===== config.mk =====
export PLATFORM = asap7
export DESIGN_NAME = load_use_scoreboard
export DESIGN_NICKNAME = d
export VERILOG_FILES = /design/src/rtl/load_use_scoreboard.sv
export SDC_FILE = /design/constraint.sdc
export NUM_CORES = 1
export LEC_CHECK = 0
export ABC_AREA = 1
export BUFFER_PORTS_ARGS = -buffer_cell BUFx2_ASAP7_75t_R
export CAP_MARGIN = 20
export CORE_ASPECT_RATIO = 1.5
export CORE_UTILIZATION = 55
export CORNER = TC
export CTS_CLUSTER_DIAMETER = 5
export CTS_CLUSTER_SIZE = 20
export DETAILED_ROUTE_END_ITERATION = 10
export PLACE_DENSITY_LB_ADDON = 0.12
export SLEW_MARGIN = 20
export SYNTH_ARGS = -nofsm -noshare
export SYNTH_HDL_FRONTEND = slang
export SYNTH_SLANG_ARGS = --single-unit
export TNS_END_PERCENT = 20

===== constraint.sdc =====
# times in ps, capacitances in fF
create_clock -name clk -period 970 [get_ports clk]
set_input_delay 97 -clock clk [delete_from_list [all_inputs] [get_ports clk]]
set_output_delay 97 -clock clk [all_outputs]
set_load 1 [all_outputs]

===== src/rtl/load_use_scoreboard.sv =====
// Load-use hazard unit for the 5-stage core. It keeps an in-order FIFO of
// destination registers for loads still waiting on a variable-latency memory.
module load_use_scoreboard #(
  parameter int REG_IDX_W = 5,
  parameter int DEPTH     = 4,
  parameter int CNT_W     = 16
) (
  input  logic                       clk,
  input  logic                       rst_n,
  input  logic                       id_valid,
  input  logic [6:0]                 id_opcode,
  input  logic [REG_IDX_W-1:0]       id_rs1_idx,
  input  logic [REG_IDX_W-1:0]       id_rs2_idx,
  input  logic                       ex_valid,
  input  logic                       ex_mem_read,
  input  logic [REG_IDX_W-1:0]       ex_rd_idx,
  input  logic                       ex_flush,
  input  logic                       mem_resp_valid,
  input  logic                       cnt_clr,
  output logic                       load_use_stall,
  output logic                       sb_full,
  output logic [$clog2(DEPTH+1)-1:0] sb_count,
  output logic [CNT_W-1:0]           stall_cycles,
  output logic                       err_overflow,
  output logic                       err_underflow
);

  localparam int CW = $clog2(DEPTH + 1);
  localparam int PW = (DEPTH > 1) ? $clog2(DEPTH) : 1;
  localparam logic [CW-1:0]    FULL_C  = CW'(DEPTH);
  localparam logic [PW-1:0]    LAST_C  = PW'(DEPTH - 1);
  localparam logic [CNT_W-1:0] CNT_MAX = '1;

  localparam logic [6:0] OP_LUI    = 7'b0110111;
  localparam logic [6:0] OP_AUIPC  = 7'b0010111;
  localparam logic [6:0] OP_JAL    = 7'b1101111;
  localparam logic [6:0] OP_SYSTEM = 7'b1110011;
  localparam logic [6:0] OP_R      = 7'b0110011;
  localparam logic [6:0] OP_S      = 7'b0100011;
  localparam logic [6:0] OP_B      = 7'b1100011;

  logic [REG_IDX_W-1:0] entry_q [DEPTH];
  logic [REG_IDX_W-1:0] entry_d [DEPTH];
  logic [DEPTH-1:0]     valid_q, valid_d;
  logic [PW-1:0]        head_q, head_d, tail_q, tail_d;
  logic [CW-1:0]        count_q, count_d;
  logic [CNT_W-1:0]     cycles_q, cycles_d;
  logic                 ovf_q, ovf_d, unf_q, unf_d;

  logic has_rs1, has_rs2, alloc, pop, push, hit1, hit2;

  function automatic logic [PW-1:0] ptr_inc(input logic [PW-1:0] p);
    return (p == LAST_C) ? '0 : p + 1'b1;
  endfunction

  // Push (alloc) and pop (response) are single-cycle strobes with no
  // back-pressure: alloc is accepted unless full without a same-cycle pop,
  // and a response only retires an entry when one is outstanding.
  assign alloc   = ex_valid & ex_mem_read & ~ex_flush & (ex_rd_idx != '0);
  assign pop     = mem_resp_valid & (count_q != '0);
  assign sb_full = (count_q == FULL_C);
  assign push    = alloc & (~sb_full | pop);

  always_comb begin
    has_rs1 = 1'b1;
    case (id_opcode)
      OP_LUI, OP_AUIPC, OP_JAL, OP_SYSTEM: has_rs1 = 1'b0;
      default: has_rs1 = 1'b1;
    endcase
    has_rs2 = (id_opcode == OP_R) || (id_opcode == OP_S) || (id_opcode == OP_B);
  end

  // The ex term covers the alloc cycle, before the entry is registered.
  always_comb begin
    hit1 = alloc && (id_rs1_idx == ex_rd_idx);
    hit2 = alloc && (id_rs2_idx == ex_rd_idx);
    for (int i = 0; i < DEPTH; i++) begin
      if (valid_q[i] && (entry_q[i] == id_rs1_idx)) hit1 = 1'b1;
      if (valid_q[i] && (entry_q[i] == id_rs2_idx)) hit2 = 1'b1;
    end
    hit1 = hit1 && (id_rs1_idx != '0);
    hit2 = hit2 && (id_rs2_idx != '0);
  end

  assign load_use_stall = rst_n & id_valid & ((has_rs1 & hit1) | (has_rs2 & hit2));

  always_comb begin
    entry_d = entry_q;
    valid_d = valid_q;
    head_d  = head_q;
    tail_d  = tail_q;
    count_d = count_q;
    // Pop before push so a full-with-pop alloc reuses the freed slot.
    if (pop) begin
      valid_d[head_q] = 1'b0;
      head_d          = ptr_inc(head_q);
    end
    if (push) begin
      valid_d[tail_q] = 1'b1;
      entry_d[tail_q] = ex_rd_idx;
      tail_d          = ptr_inc(tail_q);
    end
    case ({push, pop})
      2'b10:   count_d = count_q + 1'b1;
      2'b01:   count_d = count_q - 1'b1;
      default: count_d = count_q;
    endcase
    ovf_d = ovf_q | (alloc & sb_full & ~pop);
    unf_d = unf_q | (mem_resp_valid & (count_q == '0));
    if (cnt_clr)
      cycles_d = '0;
    else if (load_use_stall && (cycles_q != CNT_MAX))
      cycles_d = cycles_q + 1'b1;
    else
      cycles_d = cycles_q;
  end

  always_ff @(posedge clk) begin
    if (!rst_n) begin
      for (int i = 0; i < DEPTH; i++) entry_q[i] <= '0;
      valid_q  <= '0;
      head_q   <= '0;
      tail_q   <= '0;
      count_q  <= '0;
      cycles_q <= '0;
      ovf_q    <= 1'b0;
      unf_q    <= 1'b0;
    end else begin
      entry_q  <= entry_d;
      valid_q  <= valid_d;
      head_q   <= head_d;
      tail_q   <= tail_d;
      count_q  <= count_d;
      cycles_q <= cycles_d;
      ovf_q    <= ovf_d;
      unf_q    <= unf_d;
    end
  end

  assign sb_count      = count_q;
  assign stall_cycles  = cycles_q;
  assign err_overflow  = ovf_q;
  assign err_underflow = unf_q;

endmodule


# Word-level counts from Yosys, hierarchy flattened

Index checks and enable logic that the tools add are counted.

Register bits: 49
Latch bits: 0
RAM bits: 0
Bits in read-only memories: 0
Bits of input ports: 30
Output and inout bits: 23
Logic and storage cells: 116
Memories kept: 0

$add $sub $neg: 5
Multipliers: 0
Div/mod/pow operators: 0
Order comparisons: 6
Eq/ne operators: 23
Shifts and indexed selects: 0
Multiplexer cells: 21
Bitwise operators: 24
Reduce and logical (&&, ||, !) cells: 26

Operator list:

| kind                    | number |
|---|---|
| $eq A5 B5 Y1            | 10 |
| $eq A7 B6 Y1 const B    | 3 |
| $eq A7 B7 Y1 const B    | 3 |
| $bwmux W20              | 1 |
| $add A16 B1 Y16 const B | 1 |
| $logic_and A1 B1 Y1     | 16 |
| $ne A16 B16 Y1 const B  | 1 |
| $reduce_bool A5 Y1      | 3 |
| $and A1 B1 Y1           | 12 |
| $mux W1                 | 11 |
| $demux W5 S2            | 1 |
| $mux W4                 | 2 |
| $eq A7 B5 Y1 const B    | 1 |
| $eq A2 B2 Y1 const B    | 3 |
| $lt A2 B3 Y1 const B    | 2 |
| $pmux W3 S2             | 1 |
| $mux W5                 | 1 |
| $add A2 B1 Y2 const B   | 2 |
| $and A4 B4 Y4           | 1 |
| $demux W1 S2            | 2 |
| $ge A2 B1 Y1 const B    | 2 |
| $mux W2                 | 2 |
| $not A1 Y1              | 4 |
| $not A4 Y4              | 1 |
| 15 further kinds        | 19 |

# Depth between registers and ports, before layout

Gate-level depths: netlist (run 1).

Depth after elaboration: 13
Mapped depth: 13

# Worst setup path before layout (run 1)

Ideal clock, no wire load.

Path type: input -> output
Start point: input port id_rs2_idx[1]
End point: output port load_use_stall
Arrival time: 289.5 ps
Setup slack: 583.5 ps
Cell stages on the path: 8
Buffers on the path: 1
Cells stage by stage: BUFx2 XNOR2x2 NAND3x1 NOR3x1 NOR2x1 AOI21x1 OAI21x1 INVx1

Cells in the longest elaborated chain, start to end: 10
Elaborated cells on any way between the ends: 19
Those cells by class: 5 x eq/ne; 4 x mux; 3 x bitwise; 7 x reduce/logical

RTL lines:

| item                                   | RTL line | RTL |
|---|---|---|
| start: declaration                     | 13       | `input logic [REG_IDX_W-1:0] id_rs2_idx,` |
| $eq A5 B5 Y1 (on tied branches)        | 76, 79   |  |
| $logic_and A1 B1 Y1 (on tied branches) | 76, 79   |  |
| $mux W1 (4 in series)                  | 79       | `if (valid_q[i] && (entry_q[i] == id_rs2_idx)) hit2 = 1'b1;` |
| $logic_and A1 B1 Y1 *                  | 82       | `hit2 = hit2 && (id_rs2_idx != '0);` |
| $and A1 B1 Y1 *                        | 85       | `assign load_use_stall = rst_n & id_valid & ((has_rs1 & hit1) \| (has_rs2 & hit2));` |
| $or A1 B1 Y1 *                         | 85       |  |
| $and A1 B1 Y1 *                        | 85       |  |
| end: declaration                       | 20       | `output logic load_use_stall,` |

Mark *: on every way between the ends. The rest lies on a longest branch, timed or not.

# Worst setup path after layout (run 1)

Start point: input port ex_rd_idx[0]
End point: output port load_use_stall

Cells in the longest elaborated chain, start to end: 11
Elaborated cells on any way between the ends: 20
Those cells by class: 2 x eq/ne; 8 x mux; 5 x bitwise; 5 x reduce/logical

RTL lines:

| item                                     | RTL line | RTL |
|---|---|---|
| start: declaration                       | 16       | `input logic [REG_IDX_W-1:0] ex_rd_idx,` |
| $reduce_bool A5 Y1                       | 59       | `assign alloc = ex_valid & ex_mem_read & ~ex_flush & (ex_rd_idx != '0);` |
| $and A1 B1 Y1                            | 59       |  |
| $logic_and A1 B1 Y1 (on tied branches)   | 75, 76   |  |
| $mux W1 (on tied branches) (4 in series) | 78, 79   |  |
| $logic_and A1 B1 Y1 (on tied branches)   | 81, 82   |  |
| $and A1 B1 Y1                            | 85       |  |
| $or A1 B1 Y1 *                           | 85       |  |
| $and A1 B1 Y1 *                          | 85       |  |

Marked as above.

==> results of run 1 <==
==> worst max-delay path, stage by stage <==
cell	delay, ps
BUFx2	24
OR3x1	34
OAI21x1	37
NOR3x1	24
NOR2x1	15
AOI21x1	11
OAI21x1	93
INVx1	35
BUFx2	31
==> metal layers <==
layer / part of all wire, % / track usage [%] / routed length (um)
M5: 3.9 / 3.06 / 35
M3: 54 / 19.3 / 493
M7: 0 / 0 / 0
M4: 6.3 / 2.08 / 57
M2: 35 / 16.4 / 321
M6: 0 / 0 / 0
==> path summary, 6_finish.rpt <==
check           startpoint               to  slack [ps]  cells after the start
max           ex_rd_idx[0]   load_use_stall         465                      9
min          err_underflow    err_underflow          53                      1
max reg2reg    entry_q[15]  stall_cycles[8]         544                     11
min reg2reg  err_underflow    err_underflow          53                      1
==> report_power, final <==
group,leakage (nW),switching [mW],internal [mW]
sequential,10.8,0.00186,0.0622
clock,1.13,0.0202,0.0155
combinational,35.3,0.0138,0.0129
==> cells in the final DEF (no fill, tap or decap), drive strengths merged <==
cell     n
AND2    11
AND3     6
AND4     1
AO21    11
AO32     1
AOI21   27
AOI22    2
BUF     59
DFFHQN  49
INV     40
NAND2   62
NAND3    7
NOR2    28
NOR3    12
OA21    14
OA211   20
OA22     2
OAI21   20
OR2      3
OR3      9
OR5      2
XNOR2   31
XOR2    18
==> per-stage QoR <==
step           cell area (um^2)  setup WS [ps]  power [mW]
2_1_floorplan              51.2            583      0.0892
3_3_place_gp               55.6            470      0.0933
3_5_place_dp               55.6            464      0.0935
4_1_cts                    56.5            462       0.127
5_1_grt                    56.5            448       0.130
6_report                   56.5            465       0.126
==> final cells by class <==
class                   instances  area, um^2
fillers                       533        34.4
inverters                      39        1.74
repair buffers                 52        3.79
flip-flops and latches         49        14.3
clock buffers                   7       0.787
multi-input cells             287        33.3
well taps                      86        2.51
clock inverters                 1       0.117
==> sequential cells by signal, summed over array words and instances, names as in the netlist <==
register       count
err_overflow       1
err_underflow      1
valid_q            4
head_q             2
entry_q           20
sb_count           3
stall_cycles      16
tail_q             2
==> cells by family (layout without fill, tap and decap cells) <==
kind of cell              after synthesis  after routing
DFF                                    49             49
and+or+nand+nor                       141            141
buffers and inverters                  62             99
xor gates and xnor gates               49             49
AOI/OAI and AO/OA                      97             97
==> results.md, run 1 <==
- Final TNS setup: 0 ps
- Initial Util: 56.3%
- Compound-cell area share of the yosys netlist: 21.3%
- Library cells used by synthesis: 29
- Layout Cells excl Fill: 521
- XOR/XNOR share of the synthesized area: 15.3%
- Die width: 9.88 um
- Adder-cell share of the synthesized area: 0%
- Simple logic cell fraction of the synthesized area: 28.4%
- Yosys reg bits: roughly 50
- Clock tree sinks: 49
- Layout cell share with drive strength beyond 1: 38.9%
- Die height: about 14 um
- First-pass GRT wire length: 1500 um
- Period Utilization, post-route: 52.1%
- Layout area overhead: 10.4%
- Area leader, netlist: DFFHQNx1
- Most common library cells after synthesis: 62 x NAND2x1, 49 x DFFHQNx1, 37 x INVx1
- Vias: about 3400
- Top_reg_cell synth: DFFHQNx1
- Nets: around 460
- Clock latency on the worst-skew pair: 60 ps
- # resized after CTS: 0
- Worst Path Arrival: between 400 and 500 ps
- Worst-Margin Slew: 201 ps
- RD Place Congestion: 0.513
- Warning count from the yosys run: 1
- Rows: 43
- Congestion Overflow GR: 0
- TritonCTS buffer count: 5
- P_leak: 47.2 nW
- Via/cell ratio: roughly 6.5
- Vias in the first global route: between 3000 and 4000
- Bufs on Longest Clock Path: 2
- Setup Skew: between 4 and 5 ps
- Finish-stage setup viols: 0
- Largest family of logic cells by synthesized area: simple AND/OR/NAND/NOR gates
- CORE AREA: 90.9 um^2
- Worst hold path class: reg2reg
- Max Freq: 1980 MHz
- Status: finished clean
- Slew HR: between 30% and 40%
- Post-Synthesis Cell Area: 51.2 um^2
- Drt drc: 0
- Placed insts: slightly above 500
- Cells after Synth: between 300 and 400
- Final Hold Vio Count: 0
- Critical Path RT: roughly 870 ps
- IO buf count: 52
- Crit Path Category: in2out
- Crit path capture type: output port
- N_diodes: 0
- Largest net degree at the start of global routing: 29
- Critical Path Start Type: input pin
- Syn Area/Cell: 0.129 um^2
- Tmin final: 505 ps
- VDD IR max: 1.02 mV
- Post-DP HPWL: between 700 and 800 um
- DRT iter0 DRCs: between 60 and 70
- Top cells by area, synth: DFFHQNx1 28%, NAND2x1 11%, XNOR2x2 9.7%
- Final ANT Viol Nets: 0
- Pwr dens: 2240 mW/mm^2
- Hold buffer count at CTS: 0
- Total GRT Usage: 8.48%
- Postcts setup bufs: 0
- FFs w/ async S/R, synth: 0%
- Die area: 137 um^2
- RSZ-0062 raised after global routing: no
- Clk slew on worst S/H paths: 30 ps
- CP Max Fanout: 17
- Final WL: about 910 um
- H-tree Lvls: 2
- Most numerous cell in the Yosys netlist: NAND2x1
- Register area share after synthesis: 27.9%
- Hold slack: 53.1 ps
- Max-cap violations: 0
- Finished Core Util: roughly 62%
- Max Transition Viols Final: 0
- Mapped Nets: 428
- Pre-antenna DRT Iters: 2
- Post-synth top area share: 27.9%
- Ports: 53
- Routed wire length per instance: 1.74 um
- TritonCTS clock tree: done
- Root buf cell: BUFx4
(Power assumes the default switching activity.)
==> inputs of run 2 (changes only) <==
- clock period: 970 -> 492 ps (I/O delays scaled with it)
==> run 2 against run 1 <==
Worst setup slack worse by 380 ps. Global-route usage about the same. Clock skew down 0.91 ps. Register-to-register slack worse by 450 ps. Non-clock buffer count up 1. Power up 120%. Largest power group unchanged. First-iteration DRC count down 46%. Die area unchanged. Sequential power up 97%. Cell count up 0.19%. Critical path depth unchanged. Highest routed layer unchanged.
==> results.md, run 2 (same netlist as run 1, synthesis figures left out) <==
- Worst Path Arrival: 355 ps
- Most frequent cells in the layout: 62 x NAND2x1, 53 x BUFx2, 49 x DFFHQNx1, 37 x INVx1, 31 x XNOR2x2
- Pwr dens: 4900 mW/mm^2
- Postcts setup bufs: 0
- Max reg flops: 20
- H-tree Lvls: 2
- Post-DP HPWL: about 710 um
- Ports: 53
- Multi-input gate area: between 30 and 40 um^2
- CP Launch Point: entry_q[10]
- CORE AREA: just over 90 um^2
- Critical Path RT: 443 ps
- RSZ-0062 raised after global routing: no
- Critical Path Start Type: register
- Die area: roughly 140 um^2
- Filler Cell Count: 531
- Crit Path Category: reg2out
- Final WL: 914 um
- Via/cell ratio: 6.36
- Clk slew on worst S/H paths: 29 ps
- R2R depth: 10
- Switching Share: around a quarter
- VDD IR max: 2.08 mV
- Largest net degree at the start of global routing: 29
- Slew HR: between 60% and 70%
- Final total power: 0.280 mW
- Die height: 13.8 um
- Congestion Overflow GR: 0
- Commonest non-fill, non-tap cell in the layout: NAND2x1
- Max Freq: 2480 MHz
- N_diodes: 0
- Max stage delay cell, worst path: DFFHQNx1
- Setup Skew: 3.62 ps
- Reg2reg end: stall_cycles[10]
- Final ANT Viol Nets: 0
- Vias: 3319
- Crit path capture type: output port
- Comb power frac: 18.9%
- Layout area overhead: 11.6%
- P_int: 0.209 mW
- Most frequent CP cell: NAND2x1
- CP Max Fanout: 10
- Die width: 9.88 um
- Sw Pwr: 0.0713 mW
- First-pass GRT wire length: ~1500 um
- Critical path cell sequence: XNOR2x2, NOR3x1, NAND2x1, NAND2x1, NOR2x1, AOI21x1, OAI21x1, INVx1, BUFx2
- Worst hold path class: in2reg
- Register-to-register setup slack: roughly 100 ps
- Reg2reg start: stall_cycles[0]
- Root buf cell: BUFx4
- Pre-antenna DRT Iters: 3
- Nets: 465
- Hold buffer count at CTS: 0
- DRT iter0 DRCs: 35
- Sequential Area: 14.3 um^2
- Top reg by flops: entry_q
- Period Utilization, post-route: between 80% and 90%
- Max-cap violations: 0
- Bufs on Longest Clock Path: 2
- Routed wire length per instance: between 1.5 and 2 um
- Vias in the first global route: 3273
- Clock tree sinks: 49
- Sequential power share: between 40% and 50%
- Rows: 43
- Crit path to: load_use_stall
- IO buf count: 52
- Initial Util: 56.3%
- Final Hold Vio Count: 0
- Total GRT Usage: about 8.5%
- RD Place Congestion: 0.525
- Finish-stage setup viols: 0
- Slowest stage delay, CP: approximately 73 ps
- Max Transition Viols Final: 0
- TritonCTS clock tree: done
- Status: finished clean
- Clock latency on the worst-skew pair: 59 ps
- Final TNS setup: 0 ps
- Layout cell share with drive strength beyond 1: 39.0%
- Worst-Margin Slew: approximately 120 ps
- P_leak: 48.4 nW
- Clock power share: 36.0%
- Tmin final: 404 ps
- Placed insts: 514
- TritonCTS buffer count: 5
- Layout Cells excl Fill: roughly 520
- # resized after CTS: 0
- Drt drc: 0
==> run 2: worst min-delay path by stage <==
stage / to / slack, ps / from / cells past startpoint
floorplan: err_underflow / 52 / err_underflow / 1
CTS: sb_count[1] / 22 / mem_resp_valid / 3
finish: sb_count[1] / 24 / mem_resp_valid / 3
global route: sb_count[1] / 22 / mem_resp_valid / 3
global placement: err_underflow / 54 / err_underflow / 1
detailed placement: err_underflow / 54 / err_underflow / 1
==> run 2: final cells by class <==
cell class	count	area share [%]
Clock buffer	8	2.55
Sequential cell	49	25.0
Tap cell	86	4.39
Inverter	39	3.03
Timing Repair Buffer	53	6.78
Multi-Input combinational cell	287	58.3
==> run 2: metrics by stage <==
stage / hold WS (ps) / area [um^2] / util, % / setup WS (ps)
finish: 23.8 / 57.2 / 62.9 / 88.3
global placement: 53.8 / 55.7 / 61.3 / 101
global route: 21.9 / 57.2 / 62.9 / 73.0
floorplan: 51.9 / 51.2 / - / 155
CTS: 22.4 / 57.2 / 62.9 / 87.2
detailed placement: 53.8 / 55.7 / 61.3 / 102
==> run 2: per-layer routing <==
metal	vias to the layer above	GRT usage, %	routed length [um]
M1	1366	-	-
M2	1789	16.1	320
M3	126	19.6	504
M4	38	2.16	55
M5	0	2.91	34
M6	0	0	0
M7	-	0	0
==> run 2: critical path: cells and delay by family, from the launching register on <==
kind / cells / cell delay [ps]
and+or+nand+nor: 4 / 59
DFF: 1 / 73
buffers and inverters: 2 / 56
xor gates and xnor gates: 1 / 38
AOI/OAI and AO/OA: 2 / 67
==> run 2: power by group through the flow <==
stage / Combinational [mW] / Clock (mW) / Sequential [mW]
2_1_floorplan: 0.0448 / 0 / 0.131
3_3_place_gp: 0.0527 / 0 / 0.131
3_5_place_dp: 0.0530 / 0 / 0.132
4_1_cts: 0.0531 / 0.102 / 0.126
5_1_grt: 0.0556 / 0.105 / 0.127
6_report: 0.0529 / 0.101 / 0.126
==> inputs of run 3 (changes only) <==
- CORE_UTILIZATION: 55 -> 53
- clock period: 492 -> 341 ps (I/O delays scaled with it)
==> run 3 against run 2 <==
Global-route usage grew 0.20 points. Clock power shrank 13%. Via count grew 3.6%. Combinational power grew 49%. Clock-buffer cell count shrank 2. Critical endpoint unchanged. Worst setup slack lost 75 ps. Register-to-register slack lost 79 ps. Sequential share of layout area shrank 0.46 points. Cell count grew 3.8%. Wire length grew 4.8%. Non-clock buffer count grew 19. Highest routed layer unchanged. Sequential power grew 44%.
==> results.md, run 3 (same netlist as run 1, synthesis figures left out) <==
- Status: finished clean
- RD Place Congestion: 0.540
- CORE AREA: roughly 95 um^2
- Critical Path RT: between 300 and 400 ps
- CP Max Fanout: 3
- Crit path capture type: output port
- Register-to-register setup slack: 19 ps
- Tmin final: roughly 330 ps
- Most frequent cells in the layout: 62 x NAND2x1, 53 x BUFx2, 49 x DFFHQNx1, 37 x INVx1, 31 x XNOR2x2
- Worst Path Arrival: between 200 and 300 ps
- H-tree Lvls: 2
- Vias: 3437
- Crit Path Category: reg2out
- Max Transition Viols Final: 0
- Via/cell ratio: 6.34
- Rows: 44
- Wl on M2: 324 um
- Final WL: 958 um
- Setup Skew: 4.12 ps
- TritonCTS buffer count: 5
- Layout area overhead: 13.7%
- Ports: 53
- Root buf cell: BUFx4
- Initial Util: ~54%
- Placed Instance Area: approximately 56 um^2
- Die area: 141 um^2
- Layout cell share with drive strength beyond 1: 41.4%
- Clock latency on the worst-skew pair: 59 ps
- Placed insts: 522
- Drt drc: 0
- Finished Core Util: 61.3%
- IO buf count: 52
- Crit path to: load_use_stall
- Critical Path Start Type: register
- N_diodes: 0
- Die width: 10.0 um
- Max-cap violations: 0
- DRT iter0 DRCs: 39
- Max Freq: ~3000 MHz
- Nets: 484
- Hold buffer count at CTS: 0
- Layout Cells excl Fill: between 500 and 600
- Congestion Overflow GR: 0
- Pre-CTS setup slack: 11.0 ps
- Period Utilization, post-route: 96.1%
- Bufs on Longest Clock Path: 2
- Max reg flops: 20
- Post-DP HPWL: between 700 and 800 um
- P_leak: between 50 and 60 nW
- Largest net degree at the start of global routing: 27
- Vias in the first global route: 3382
- Die height: 14.0 um
- RSZ-0062 raised after global routing: no
- First-pass GRT wire length: 1560 um
- M4 wire len: about 62 um
- Worst-Margin Slew: 105 ps
- Final TNS setup: 0 ps
- Final ANT Viol Nets: 0
- Worst hold path class: in2reg
- TritonCTS clock tree: done
- Commonest non-fill, non-tap cell in the layout: NAND2x1
- Finish-stage setup viols: 0
- Total GRT Usage: 8.70%
- Clk slew on worst S/H paths: 29 ps
- M3 Routed Length: 537 um
- Reg2reg start: stall_cycles[1]
- Pre-antenna DRT Iters: 2
- CP Launch Point: entry_q[1]
- Post-route cell area: 58.2 um^2
- VDD IR max: approximately 2.2 mV
- R2R depth: 10
- Reg2reg end: stall_cycles[10]
- Slew HR: 67.1%
- Final Hold Vio Count: 0
- Top reg by flops: entry_q
- Routed wire length per instance: 1.77 um
- Pwr dens: 5990 mW/mm^2
- Final worst slack: 13.2 ps
- Clock tree sinks: 49
[run 3: area by class of cell]
type                            instances  area [um^2]
Tap cell                               88         2.57
Clock buffer                            6        0.583
Inverter                               39         1.74
Timing Repair Buffer                   72         5.66
Multi-Input combinational cell        287         33.3
Clock inverter                          1        0.102
Fill cell                             568         36.7
Sequential cell                        49         14.3
[run 3: how the worst min path moves through the flow]
stage,from,endpoint,slack [ps],cells past startpoint
after floorplan,err_underflow,err_underflow,52,1
after global placement,err_underflow,err_underflow,53,1
after detailed placement,err_underflow,err_underflow,54,1
after CTS,mem_resp_valid,sb_count[1],8,3
after global routing,mem_resp_valid,sb_count[1],7,3
final,mem_resp_valid,sb_count[1],10,3
[run 3: worst max-delay path, cell delays in order, from the launching register on]
cell and delay, ps:
DFFHQNx1 68, XNOR2x2 42, NOR2x1 11, AND4x1 34, NOR2x1 15, AOI21x1 14
OAI21x1 14, INVx1 15, BUFx2 21
[run 3: timing repair]
item	CTS	global route
setup buffers	10	3
resized for setup	0	0
pin swaps	1	3
gates cloned	0	0
setup endpoints to repair	1	16
[run 3: where the power goes]
part | switching [mW] | internal, mW | leakage, nW | total (mW)
sequential | 0.00499 | 0.177 | 10.8 | 0.182
clock | 0.0565 | 0.0316 | 0.793 | 0.0881
combinational | 0.0405 | 0.0381 | 39.5 | 0.0787
[run 3: through the flow]
stage | hold WS [ps] | power [mW]
after floorplan | 51.9 | 0.254
final | 9.74 | 0.349
after detailed placement | 54.3 | 0.267
after CTS | 8.34 | 0.351
after global placement | 53.3 | 0.266
after global routing | 7.24 | 0.358
[run 3: routing by layer]
layer	GRT usage, %	share of wire [%]	vias to the layer above
M3	20.2	56	138
M6	0	0	0
M7	0	0	-
M5	2.82	3.4	0
M4	1.96	6.5	31
M1	-	-	1403
M2	16.6	34	1865
